==> src/rtl/time_block_pkg.sv <==
// Shared definitions for the timekeeping core: field pointer, reset time, digit limits.
package time_block_pkg;

  typedef enum logic [1:0] {
    FLD_HOUR = 2'd0,
    FLD_MIN  = 2'd1,
    FLD_SEC  = 2'd2
  } field_e;

  // Time of day after reset: 12:00:00 AM
  localparam logic       RST_AMPM  = 1'b0;
  localparam logic [3:0] RST_HOUR  = 4'd12;
  localparam logic [2:0] RST_TENS  = 3'd0;
  localparam logic [3:0] RST_UNITS = 4'd0;

  // Digit limits
  localparam logic [3:0] UNITS_MAX = 4'd9;
  localparam logic [2:0] TENS_MAX  = 3'd5;
  localparam logic [3:0] HOUR_MAX  = 4'd12;

  // Field-select order HOUR -> MIN -> SEC -> HOUR
  function automatic field_e next_field(input field_e f);
    case (f)
      FLD_HOUR: next_field = FLD_MIN;
      FLD_MIN:  next_field = FLD_SEC;
      default:  next_field = FLD_HOUR;
    endcase
  endfunction

endpackage

==> src/rtl/time_block_bcd_mod60.sv <==
// Two-digit 00..59 counter (tens/units) with increment enable and gated carry out.
module bcd_mod60
  import time_block_pkg::*;
(
  input  logic       clk,
  input  logic       rst_n,
  input  logic       inc,
  input  logic       carry_en,
  output logic [2:0] tens,
  output logic [3:0] units,
  output logic       carry_out
);

  logic [2:0] tens_q, tens_d;
  logic [3:0] units_q, units_d;

  // Next digit values: units wrap 9->0 into tens, tens wrap 5->0
  always_comb begin
    tens_d  = tens_q;
    units_d = units_q;
    if (inc) begin
      if (units_q == UNITS_MAX) begin
        units_d = 4'd0;
        if (tens_q == TENS_MAX) tens_d = 3'd0;
        else                    tens_d = tens_q + 3'd1;
      end else begin
        units_d = units_q + 4'd1;
      end
    end
  end

  // Digit registers with synchronous active-low reset to 00
  always_ff @(posedge clk) begin
    if (!rst_n) begin
      tens_q  <= RST_TENS;
      units_q <= RST_UNITS;
    end else begin
      tens_q  <= tens_d;
      units_q <= units_d;
    end
  end

  // Carry fires on the 59 -> 00 wrap only when the next stage is allowed to count
  assign carry_out = inc & carry_en & (units_q == UNITS_MAX) & (tens_q == TENS_MAX);
  assign tens      = tens_q;
  assign units     = units_q;

endmodule

==> src/rtl/time_block.sv <==
// Timekeeping core: 12-hour time with seconds prescaler, run mode and button-driven set mode.
module time_block
  import time_block_pkg::*;
#(
  parameter int CLK_DIV = 1
) (
  input  logic       CLK,
  input  logic       RST,
  input  logic       SW_F1,
  input  logic       SW_F2,
  input  logic       TIMESET_RUN,
  output logic       TIM_AMPM,
  output logic [3:0] TIM_HOUR,
  output logic [2:0] TIM_MINHIGH,
  output logic [3:0] TIM_MINLOW,
  output logic [2:0] TIM_SECHIGH,
  output logic [3:0] TIM_SECLOW
);

  localparam int              CNT_W    = (CLK_DIV > 1) ? $clog2(CLK_DIV) : 1;
  localparam logic [CNT_W-1:0] CNT_LAST = CNT_W'(CLK_DIV - 1);

  logic [CNT_W-1:0] cnt_q, cnt_d;
  logic             f1_prev_q, f1_prev_d;
  logic             f2_prev_q, f2_prev_d;
  logic             mode_prev_q, mode_prev_d;
  field_e           ptr_q, ptr_d;
  logic             ampm_q, ampm_d;
  logic [3:0]       hour_q, hour_d;

  logic tick;
  logic mode_rise;
  logic set_ok;
  logic f1_evt, f2_evt;
  logic set_inc_hour, set_inc_min, set_inc_sec;
  logic sec_carry, min_carry;
  logic hour_inc;

  // Button and mode edge detection; buttons only act when set mode was already active
  always_comb begin
    mode_rise    = TIMESET_RUN & ~mode_prev_q;
    set_ok       = TIMESET_RUN & mode_prev_q;
    f1_evt       = set_ok & SW_F1 & ~f1_prev_q;
    f2_evt       = set_ok & SW_F2 & ~f2_prev_q & ~f1_evt;
    set_inc_hour = f2_evt & (ptr_q == FLD_HOUR);
    set_inc_min  = f2_evt & (ptr_q == FLD_MIN);
    set_inc_sec  = f2_evt & (ptr_q == FLD_SEC);
    f1_prev_d    = SW_F1;
    f2_prev_d    = SW_F2;
    mode_prev_d  = TIMESET_RUN;
  end

  // Prescaler: counts in run mode, held at 0 in set mode, one-cycle tick on wrap
  always_comb begin
    tick  = ~TIMESET_RUN & (cnt_q == CNT_LAST);
    cnt_d = cnt_q;
    if (TIMESET_RUN || tick) cnt_d = '0;
    else                     cnt_d = cnt_q + 1'b1;
  end

  // Field pointer: reloads HOUR on entry to set mode, F1 event advances it
  always_comb begin
    ptr_d = ptr_q;
    if (mode_rise)   ptr_d = FLD_HOUR;
    else if (f1_evt) ptr_d = next_field(ptr_q);
  end

  // Hour 12 -> 1 -> ... -> 11 -> 12; AM/PM flips only when entering 12
  always_comb begin
    hour_inc = min_carry | set_inc_hour;
    hour_d   = hour_q;
    ampm_d   = ampm_q;
    if (hour_inc) begin
      if (hour_q == HOUR_MAX) begin
        hour_d = 4'd1;
      end else begin
        hour_d = hour_q + 4'd1;
        if (hour_q == HOUR_MAX - 4'd1) ampm_d = ~ampm_q;
      end
    end
  end

  // Control and hour registers with synchronous active-low reset
  always_ff @(posedge CLK) begin
    if (!RST) begin
      cnt_q       <= '0;
      f1_prev_q   <= 1'b0;
      f2_prev_q   <= 1'b0;
      mode_prev_q <= 1'b0;
      ptr_q       <= FLD_HOUR;
      ampm_q      <= RST_AMPM;
      hour_q      <= RST_HOUR;
    end else begin
      cnt_q       <= cnt_d;
      f1_prev_q   <= f1_prev_d;
      f2_prev_q   <= f2_prev_d;
      mode_prev_q <= mode_prev_d;
      ptr_q       <= ptr_d;
      ampm_q      <= ampm_d;
      hour_q      <= hour_d;
    end
  end

  // Seconds: carry into minutes only while running
  bcd_mod60 u_sec (
    .clk       (CLK),
    .rst_n     (RST),
    .inc       (tick | set_inc_sec),
    .carry_en  (~TIMESET_RUN),
    .tens      (TIM_SECHIGH),
    .units     (TIM_SECLOW),
    .carry_out (sec_carry)
  );

  // Minutes: carry into the hour only while running
  bcd_mod60 u_min (
    .clk       (CLK),
    .rst_n     (RST),
    .inc       (sec_carry | set_inc_min),
    .carry_en  (~TIMESET_RUN),
    .tens      (TIM_MINHIGH),
    .units     (TIM_MINLOW),
    .carry_out (min_carry)
  );

  assign TIM_AMPM = ampm_q;
  assign TIM_HOUR = hour_q;

endmodule

==> config.mk <==
export PLATFORM = asap7
export DESIGN_NAME = time_block
export DESIGN_NICKNAME = d
export VERILOG_FILES = /design/src/rtl/time_block_pkg.sv /design/src/rtl/time_block_bcd_mod60.sv /design/src/rtl/time_block.sv
export SDC_FILE = /design/constraint.sdc
export NUM_CORES = 1
export LEC_CHECK = 0
export ABC_AREA = 1
export BUFFER_PORTS_ARGS = -buffer_cell BUFx2_ASAP7_75t_R
export CORE_AREA = 2.5 2.5 10.7 10.9
export CORNER = TC
export DETAILED_ROUTE_END_ITERATION = 8
export DIE_AREA = 0 0 13.2 13.4
export GPL_ROUTABILITY_DRIVEN = 0
export PLACE_DENSITY = 0.56
export REMOVE_ABC_BUFFERS = 1
export SLEW_MARGIN = 20
export SYNTH_ARGS = -nofsm -noshare
export SYNTH_HDL_FRONTEND = slang
export SYNTH_SLANG_ARGS = --single-unit
==> constraint.sdc <==
# times in ps, capacitances in fF
create_clock -name CLK -period 280 [get_ports CLK]
set_clock_uncertainty 20 [all_clocks]
set_input_delay 70 -clock CLK [delete_from_list [all_inputs] [get_ports CLK]]
set_output_delay 70 -clock CLK [all_outputs]
set_load 1 [all_outputs]
==> impl_metrics.json, run 1 <==
{
  "status": "finished, final reports clean",
  "yosys-top-cells-area": "DFFHQNx1 (32%), NAND2x1 (8.8%), AOI21x1 (7.6%)",
  "fin_ws_ps": 9.11,
  "drive_gt1_share_pct": 38.3,
  "synth_seq_cells": 25,
  "power.total_mw": 0.176,
  "start_util_pct": 34.6,
  "min_path_type": "primary input to register",
  "relSlewSlack_pct": 78.0,
  "synth_top_area_cell": "DFFHQNx1",
  "dp.cells": 276,
  "yosys.area.top_type_share_pct": 31.9,
  "wl_m4_um": 27,
  "n_antenna_cell": 0,
  "dp_hpwl_um": 334,
  "route.detailed.drc": 0,
  "regArea_um2": 7.30,
  "power_leakage_nw": 26.2,
  "required_ps": 190,
  "grt_max_degree": 14,
  "multi_input_area_um2": 13.6,
  "fmax_mhz": 3690,
  "htreeDepth": 1,
  "setup_viol": 0,
  "rsz0062_at_grt": "no",
  "min_period_over_period_pct": 96.7,
  "antenna_left": 0,
  "end_kind": "primary output",
  "io_buffers": 23,
  "clk_pin_slew_worst_paths_ps": 44,
  "seqPwrFrac_pct": 61.7,
  "syn_area_um2": 22.9,
  "cap_violations": 0,
  "start_kind": "register",
  "drtIter0Drc": 35,
  "avgSynthCellArea_um2": 0.124,
  "floorplan.rows": 30,
  "p_int_mw": 0.130,
  "pwr-share-clk_pct": 26.6,
  "yosysWarnings": 1,
  "p_sw_mw": 0.0459,
  "switching_share_pct": 26.1,
  "ioPinCount": 24,
  "irDropWorstVdd_uv": 1920,
  "die_h_um": 13.4,
  "pre_cts_slack_ps": -4.66,
  "clock_sinks": 25,
  "hold-worst-slack_ps": 14.4,
  "grt_usage_pct": 2.84,
  "crit_arrival_ps": 181,
  "core_um2": 66.0,
  "yosys.cell_types.count": 29,
  "ys_seq_area_share_pct": 31.9,
  "max_slew.worst_pin.slew_ps": 70.4,
  "grt_pass1_wl_um": 666,
  "overflow": 0,
  "maxSlewViolCount": 0,
  "clk_root_buffer_cell": "BUFx2",
  "p_per_area_mw_per_mm2": 6370,
  "syn2layout_area_growth_pct": 20.7,
  "fin_crit_ps": 271,
  "wl_per_cell_um": 1.41,
  "dr.pass1.iters": 2,
  "place_area_um2": 27.1,
  "cts_buffers": 3,
  "power_frac_comb_pct": 11.8,
  "fillers": 351,
  "synthCells": 184,
  "drt-m2-wl_um": 171,
  "cts_tree": "done",
  "max-clock-path-buffers": 2,
  "r2r_slack_ps": 16,
  "wl_um": 398,
  "fin_setup_tns_ps": 0,
  "grt_pass1_vias": 1491,
  "wl_m3_um": 183,
  "path_class": "register to primary output",
  "cp_max_fo": 6,
  "clk_latency_ps": 50,
  "nets": 228,
  "die_width_um": 13.2,
  "fp.dieArea_um2": 177,
  "final_util_pct": 41.8,
  "drt-vias-per-instance": 5.25,
  "hold_violations": 0,
  "final_area_um2": 27.6,
  "fin_cells": 282,
  "via_count": 1480
}
-- what timing repair did --
| item | in CTS | in global routing |
|---|---|---|
| hold buffers | 0 | 0 |
| setup buffers | 0 | 2 |
| endpoints found under the setup margin | 0 | 3 |
| gates resized for setup | 0 | 1 |
-- synthesized netlist by cell type, drive strengths merged --
library cell,instances
NOR2,21
AO21,10
NOR3,3
OR4,1
INV,30
XOR2,7
AOI21,15
NAND3,9
AND2,9
OA21,5
NAND2,26
TIELO,1
OA211,1
AND3,3
OR3,8
OAI21,5
DFFHQN,25
AND4,1
BUF,4
-- power by group through the flow --
stage / registers [mW] / clock network, mW / logic, mW
global placement: 0.113 / 0 / 0.0207
finish: 0.108 / 0.0467 / 0.0207
global route: 0.109 / 0.0511 / 0.0219
CTS: 0.108 / 0.0492 / 0.0207
floorplan: 0.113 / 0 / 0.0140
detailed placement: 0.113 / 0 / 0.0207
-- cells in the final DEF (no fill, tap or decap) --
| cell | n |
|---|---|
| DFFHQNx1 | 24 |
| XOR2x1 | 1 |
| INVx2 | 9 |
| AOI21x1 | 15 |
| AO21x1 | 10 |
| NOR3x1 | 3 |
| AND2x4 | 1 |
| INVx3 | 2 |
| NAND3x2 | 1 |
| AND4x1 | 1 |
| BUFx3 | 14 |
| INVx4 | 1 |
| OR3x1 | 8 |
| OR4x1 | 1 |
| NAND2x2 | 3 |
| NOR2x2 | 5 |
| NAND2x1 | 23 |
| BUFx6f | 1 |
| NAND3x1 | 8 |
| OA211x2 | 1 |
| DFFHQNx2 | 1 |
| OA21x2 | 5 |
| TIELOx1 | 1 |
| AND3x1 | 3 |
| XOR2x2 | 6 |
| INVx1 | 18 |
| OAI21x1 | 5 |
| BUFx2 | 27 |
| NOR2x1 | 16 |
| AND2x2 | 8 |
-- logic make-up (layout without fill, tap and decap cells) --
family,after synthesis,in the layout,share of synthesized area (%)
simple gates,81,81,37.8
compound gates,36,36,16.8
buf+inv,34,72,8.41
flops,25,25,31.9
xor+xnor,7,7,4.97
other cells,1,1,0.191
-- metal layers --
metal	up-vias	GRT usage, %	share of wire [%]
M1	652	-	-
M2	783	6.03	43
M3	30	5.46	46
M4	15	1.39	6.8
M5	0	0.891	3.8
M6	0	0	0
M7	-	0	0
-- layout make-up --
cell class / count / share of cell area (%)
clock buffers: 4 / 1.06
well taps: 60 / 6.34
multi-input cells: 124 / 49.3
inverters: 30 / 5.60
flip-flops and latches: 25 / 26.5
tie cells: 1 / 0.158
repair buffers: 38 / 11.0
-- sequential cells by signal, indices dropped and copies added (netlist names), 2 cells and up --
signal	cells
TIM_HOUR	4
u_min.units	4
u_sec.units	4
u_min.tens	3
u_sec.tens	3
ptr_q	2
-- path summary, 6_finish.rpt --
path,from,to,cells after the start
max,u_sec.tens[0],TIM_SECHIGH[0],2
max reg2reg,u_sec.units[2],TIM_HOUR[3],7
min,SW_F2,f2_prev_q,2
min reg2reg,u_sec.units[2],u_sec.units[2],1
-- worst max-delay path: stages, from the launching register on --
cell	delay, ps
DFFHQNx2	85
INVx2	22
BUFx2	23
Note: power is estimated with default switching activity, not from simulation.
==> inputs of run 2 (changes only) <==
--- a/config.mk
+++ b/config.mk
@@ -5,14 +5,14 @@
 export SDC_FILE = /design/constraint.sdc
 export NUM_CORES = 1
 export LEC_CHECK = 0
-export ABC_AREA = 1
+export ABC_AREA = 0
 export BUFFER_PORTS_ARGS = -buffer_cell BUFx2_ASAP7_75t_R
-export CORE_AREA = 2.5 2.5 10.7 10.9
+export CORE_AREA = 2.5 2.5 9.8 10
 export CORNER = TC
 export DETAILED_ROUTE_END_ITERATION = 8
-export DIE_AREA = 0 0 13.2 13.4
+export DIE_AREA = 0 0 12.3 12.5
 export GPL_ROUTABILITY_DRIVEN = 0
-export PLACE_DENSITY = 0.56
+export PLACE_DENSITY = 0.57
 export REMOVE_ABC_BUFFERS = 1
 export SLEW_MARGIN = 20
 export SYNTH_ARGS = -nofsm -noshare
==> impl_metrics.json, run 2 <==
{
  "dp_hpwl_um": 308,
  "final_cell_mix": "BUFx2 (27), BUFx3 (26), DFFHQNx1 (25)",
  "synth_fa_ha_area_share_pct": 0,
  "cap_violations": 0,
  "floorplan.rows": 27,
  "drt-vias-per-instance": 5.52,
  "setup_viol": 0,
  "synth_comb_area_leader": "simple AND/OR/NAND/NOR gates",
  "p_per_area_mw_per_mm2": 7150,
  "hold_buffers": 0,
  "yosys.cell_types.count": 30,
  "io_buffers": 23,
  "hold_violations": 0,
  "rsz0062_at_grt": "yes",
  "clk_root_buffer_cell": "BUFx2",
  "clock_sinks": 25,
  "grt_usage_pct": 3.11,
  "drive_gt1_share_pct": 46.0,
  "r2r_slack_ps": 9,
  "yosysWarnings": 1,
  "synthCells": 146,
  "fillers": 271,
  "grt_max_degree": 15,
  "synthSimpleGateAreaFrac_pct": 32.8,
  "clk_latency_ps": 51,
  "synth-compound-area-share_pct": 14.4,
  "overflow": 0,
  "async_flop_share_pct": 0,
  "irDropWorstVdd_uv": 1890,
  "dp.cells": 247,
  "min_path_type": "primary input to register",
  "wl_per_cell_um": 1.46,
  "path_class": "register to register",
  "ys_seq_area_share_pct": 40.4,
  "ioPinCount": 24,
  "required_ps": 313,
  "status": "finished, final reports clean",
  "crit_arrival_ps": 304,
  "yosys.area.top_type_share_pct": 40.4,
  "final_common_cell": "BUFx2",
  "synth_seq_cells": 25,
  "synth_xor_area_share_pct": 4.52,
  "end_kind": "register",
  "yosys-top-cells-area": "DFFHQNx1 (40%), AND3x1 (9.2%), AND2x2 (6.3%)",
  "die_width_um": 12.3,
  "max-clock-path-buffers": 2,
  "die_h_um": 12.5,
  "synth.most_common_cell": "DFFHQNx1",
  "cts_buffers": 3,
  "via_count": 1391,
  "start_util_pct": 34.2,
  "power_leakage_nw": 25.6,
  "nets": 204,
  "max_slew.worst_pin.slew_ps": 60.6,
  "core_um2": 52.8,
  "fin_crit_ps": 271,
  "cp-endpoint": "u_min.tens[1]",
  "syn_area_um2": 18.1,
  "cp_max_fo": 6,
  "r2r_cells": 7,
  "antenna_left": 0,
  "critPathLaunch": "u_sec.tens[2]",
  "avgSynthCellArea_um2": 0.124,
  "syn2layout_area_growth_pct": 32.5,
  "min_period_over_period_pct": 97.0,
  "fp.dieArea_um2": 154,
  "ctsResizeCount": 0,
  "htreeDepth": 1,
  "cts_tree": "done",
  "fmax_mhz": 3680,
  "start_kind": "register",
  "synthTopCellsByCount": "DFFHQNx1 (25), INVx1 (21), AND3x1 (19)",
  "dr.pass1.iters": 2,
  "reg2reg_to": "u_min.tens[1]",
  "relSlewSlack_pct": 81.1,
  "clk_pin_slew_worst_paths_ps": 42,
  "n_antenna_cell": 0,
  "final_util_pct": 45.4,
  "synthFlopType": "DFFHQNx1",
  "wl_um": 368,
  "fin_cells": 252,
  "synth_top_area_cell": "DFFHQNx1",
  "drtIter0Drc": 23,
  "grt_pass1_wl_um": 614,
  "reg2reg_from": "u_sec.tens[2]",
  "route.detailed.drc": 0,
  "maxSlewViolCount": 0,
  "grt_pass1_vias": 1411
}
## run 2: power by group
group	internal, mW	switching [mW]
Sequential	0.106	0.00132
Combinational	0.00877	0.00801
Clock	0.0146	0.0319
## run 2: cells by family (layout without fill, tap and decap cells)
family | Yosys count | count (layout)
and+or+nand+nor | 62 | 62
buffers and inverters | 28 | 80
AOI/OAI and AO/OA | 25 | 25
DFF | 25 | 25
xor gates and xnor gates | 5 | 5
other | 1 | 1
## run 2: worst min path at each step
stage / slack (ps) / cells past startpoint / to / startpoint
2_1_floorplan: 50 / 2 / u_min.units[3] / u_min.units[3]
3_3_place_gp: 52 / 3 / TIM_AMPM / TIM_AMPM
3_5_place_dp: 53 / 3 / TIM_AMPM / TIM_AMPM
4_1_cts: 14 / 2 / f2_prev_q / SW_F2
5_1_grt: 12 / 2 / f2_prev_q / SW_F2
6_report: 15 / 2 / f2_prev_q / SW_F2
## run 2: repair_timing
| action | CTS | global route |
|---|---|---|
| setup buffers | 0 | 1 |
| hold endpoints to repair | 0 | 0 |
| setup endpoints to repair | 0 | 2 |
## run 2: final cells by class
type                       count  area [µm²]  area share, %
multi-input combinational     92        9.33           39.0
sequential                    25        7.29           30.5
timing repair buffer          51        4.24           17.7
tap                           54        1.57           6.58
inverter                      25        1.17           4.87
clock buffer                   4       0.292           1.22
tie                            1      0.0437          0.183
## run 2: worst max-delay path: stages, from the launching register on
cell      delay (ps)
DFFHQNx1          64
NOR2x1            14
AND5x1            44
AO21x1            29
BUFx6f            23
NAND2x1           11
OR2x2             26
AO33x2            42
## run 2: metal layers
metal	global-route usage, %	vias up	wire length (µm)
M7	0	-	0
M1	-	590	-
M6	0	0	0
M3	6.57	43	182
M5	0.947	0	12
M2	5.41	743	136
M4	2.16	15	37
## run 2: stage by stage
stage	area [µm²]	hold slack [ps]	setup WS, ps	total power [mW]	TNS (ps)
3_5_place_dp	23.6	52.9	-26.1	0.129	-170
6_report	23.9	15.2	8.53	0.171	0
5_1_grt	23.9	12.3	-1.19	0.177	-1.19
4_1_cts	23.9	14.0	3.14	0.172	0
3_3_place_gp	23.6	52.4	-22.5	0.129	-143
2_1_floorplan	17.8	50.2	-13.2	0.121	-17.0
==> inputs of run 3 (changes only) <==
--- a/config.mk
+++ b/config.mk
@@ -7,14 +7,16 @@
 export LEC_CHECK = 0
 export ABC_AREA = 0
 export BUFFER_PORTS_ARGS = -buffer_cell BUFx2_ASAP7_75t_R
-export CORE_AREA = 2.5 2.5 9.8 10
+export CORE_AREA = 2.5 2.5 9.9 10.1
 export CORNER = TC
 export DETAILED_ROUTE_END_ITERATION = 8
-export DIE_AREA = 0 0 12.3 12.5
+export DIE_AREA = 0 0 12.4 12.6
 export GPL_ROUTABILITY_DRIVEN = 0
 export PLACE_DENSITY = 0.57
 export REMOVE_ABC_BUFFERS = 1
 export SLEW_MARGIN = 20
 export SYNTH_ARGS = -nofsm -noshare
 export SYNTH_HDL_FRONTEND = slang
+export SYNTH_HIERARCHICAL = 1
+export SYNTH_MINIMUM_KEEP_SIZE = 0
 export SYNTH_SLANG_ARGS = --single-unit
==> impl_metrics.json, run 3 <==
{
  "maxSlewViolCount": 0,
  "start_util_pct": 34.5,
  "synth_top_area_cell": "DFFHQNx1",
  "drt-m2-wl_um": 138,
  "grt_pass1_wl_um": 612,
  "power_leakage_nw": 28.8,
  "via_count": 1423,
  "cp_max_fo": 5,
  "wl_m3_um": 189,
  "grt_usage_pct": 2.98,
  "cpMaxStageDelayCell": "DFFHQNx1",
  "crit_cells": 16,
  "n_antenna_cell": 0,
  "top_layer": "M5",
  "clock_sinks": 25,
  "grt_pass1_vias": 1412,
  "cts_tree": "done",
  "min_period_over_period_pct": 180,
  "fmax_mhz": 1990,
  "synthTopCellsByCount": "DFFHQNx1 (25), INVx1 (21), AND2x2 (18)",
  "drtIter0Drc": 14,
  "syn2layout_area_growth_pct": 37.5,
  "relSlewSlack_pct": 72.2,
  "core_um2": 53.5,
  "hold_violations": 0,
  "start_kind": "register",
  "route.detailed.drc": 0,
  "fp.dieArea_um2": 156,
  "ioPinCount": 24,
  "grt_max_degree": 29,
  "fillers": 298,
  "synth.most_common_cell": "DFFHQNx1",
  "violations": "setup timing",
  "avgSynthCellArea_um2": 0.127,
  "yosys-top-cells-area": "DFFHQNx1 (39%), AND2x2 (8.5%), XNOR2x2 (6.1%)",
  "wl_m4_um": 38,
  "wl_um": 379,
  "min_path_type": "primary input to register",
  "dp_hpwl_um": 314,
  "fin_setup_tns_ps": -1976,
  "clk_pin_slew_worst_paths_ps": 43,
  "antenna_left": 0,
  "yosys.cell_types.count": 28,
  "dr.pass1.iters": 4,
  "overflow": 0,
  "fin_crit_ps": 504,
  "synth_seq_cells": 25,
  "ys_seq_area_share_pct": 39.4,
  "clk_root_buffer_cell": "BUFx2",
  "synthFlopType": "DFFHQNx1",
  "path_buf_inv": 3,
  "syn_area_um2": 18.5,
  "final_common_cell": "BUFx3",
  "synthCells": 146,
  "crit_family": "simple AND/OR/NAND/NOR gates",
  "die_width_um": 12.4,
  "hold-worst-slack_ps": 17.0,
  "htreeDepth": 1,
  "clk_latency_ps": 50,
  "async_flop_share_pct": 0,
  "floorplan.rows": 27,
  "slowest_delay_ps": 62,
  "final_cell_mix": "BUFx3 (35), BUFx2 (26), DFFHQNx1 (25)",
  "drive_gt1_share_pct": 55.3,
  "yosysWarnings": 34,
  "die_h_um": 12.6,
  "min_path_cells": 2,
  "drt-vias-per-instance": 5.43,
  "yosys.area.top_type_share_pct": 39.4,
  "r2r_cells": 16,
  "rsz0062_at_grt": "yes",
  "cts_buffers": 3,
  "end_kind": "register",
  "crit_top_cell": "INVx1",
  "status": "finished, violations left",
  "setup_viol": 15,
  "max-clock-path-buffers": 2,
  "crit_arrival_ps": 523,
  "cap_violations": 0,
  "nets": 214,
  "max_slew.worst_pin.slew_ps": 88.8,
  "irDropWorstVdd_uv": 1660,
  "crit_chain": "AND3x1 > AND2x2 > AO32x1 > INVx1 > OR5x1 > NOR2x1 > AND4x1 > AO21x1 > INVx1 > OR5x1 > NOR2x1 > AND4x1 > INVx1 > OA31x2 > XNOR2x2 > AND2x2",
  "required_ps": 300,
  "path_class": "register to register",
  "fin_ws_ps": -224,
  "p_per_area_mw_per_mm2": 7260,
  "wl_per_cell_um": 1.45,
  "io_buffers": 23
}
==> run 3: cell types whose count changed after synthesis, sizes merged, moves of 3 or more <==
cell   change
AND2       +5
AND4       -3
OAI21      +3
OA211      +5
AND3       -7
==> run 3: path summary, 6_finish.rpt <==
kind / slack (ps) / endpoint / from
worst max register to register: -224 / TIM_HOUR[0] / f2_prev_q
worst max-delay path: -224 / TIM_HOUR[0] / f2_prev_q
worst min-delay path: 17 / f2_prev_q / SW_F2
worst min register to register: 48 / TIM_AMPM / TIM_AMPM
==> run 3: cells by family after synthesis <==
logic type             count (synthesis)  synth area share [%]
AO/OA/AOI/OAI                         33                  20.5
other                                  1                 0.237
AND/OR/NAND/NOR                       51                  25.6
flip-flops                            25                  39.4
XOR/XNOR                               7                  6.07
buffers and inverters                 29                  8.12
==> run 3: per-stage QoR <==
stage / instances / cell area, µm² / total power, mW / worst slack, ps / util, %
floorplan: 144 / 18.3 / 0.122 / -268 / -
global placement: 254 / 24.5 / 0.131 / -255 / 45.8
detailed placement: 254 / 24.5 / 0.131 / -260 / 45.8
CTS: 260 / 25.2 / 0.186 / -227 / 47.1
global route: 262 / 25.4 / 0.191 / -241 / 47.5
finish: 262 / 25.4 / 0.185 / -224 / 47.5
==> run 3: where the power goes <==
group / switching, mW / internal [mW]
registers: 0.00130 / 0.106
logic: 0.00862 / 0.0104
clock network: 0.0319 / 0.0261
==> run 3: area by class of cell <==
class / instances / area, µm² / area share (%)
multi-input combinational: 91 / 9.71 / 38.2
inverter: 27 / 1.36 / 5.33
sequential: 25 / 7.29 / 28.7
tap: 54 / 1.57 / 6.19
tie: 1 / 0.0437 / 0.172
clock buffer: 4 / 0.423 / 1.66
timing repair buffer: 60 / 5.03 / 19.8
==> run 3: repair_timing <==
item,CTS,global route
pin swaps,9,1
setup endpoints to repair,15,18
setup buffers,6,3
hold endpoints to repair,0,0
gates resized for setup,1,1
hold buffers,0,0
==> run 3: worst register-to-register path: cells and delay by family, from the launching register on <==
family	cells	stage delay, ps
AO/OA/AOI/OAI	3	83
XOR/XNOR	1	32
buffers and inverters	3	29
flip-flops	1	62
AND/OR/NAND/NOR	9	268
==> run 3: per-layer routing <==
metal / vias up / track usage [%]
M1: 617 / -
M2: 737 / 5.15
M3: 54 / 6.28
M4: 15 / 2.04
M5: 0 / 0.992
M6: 0 / 0
M7: - / 0
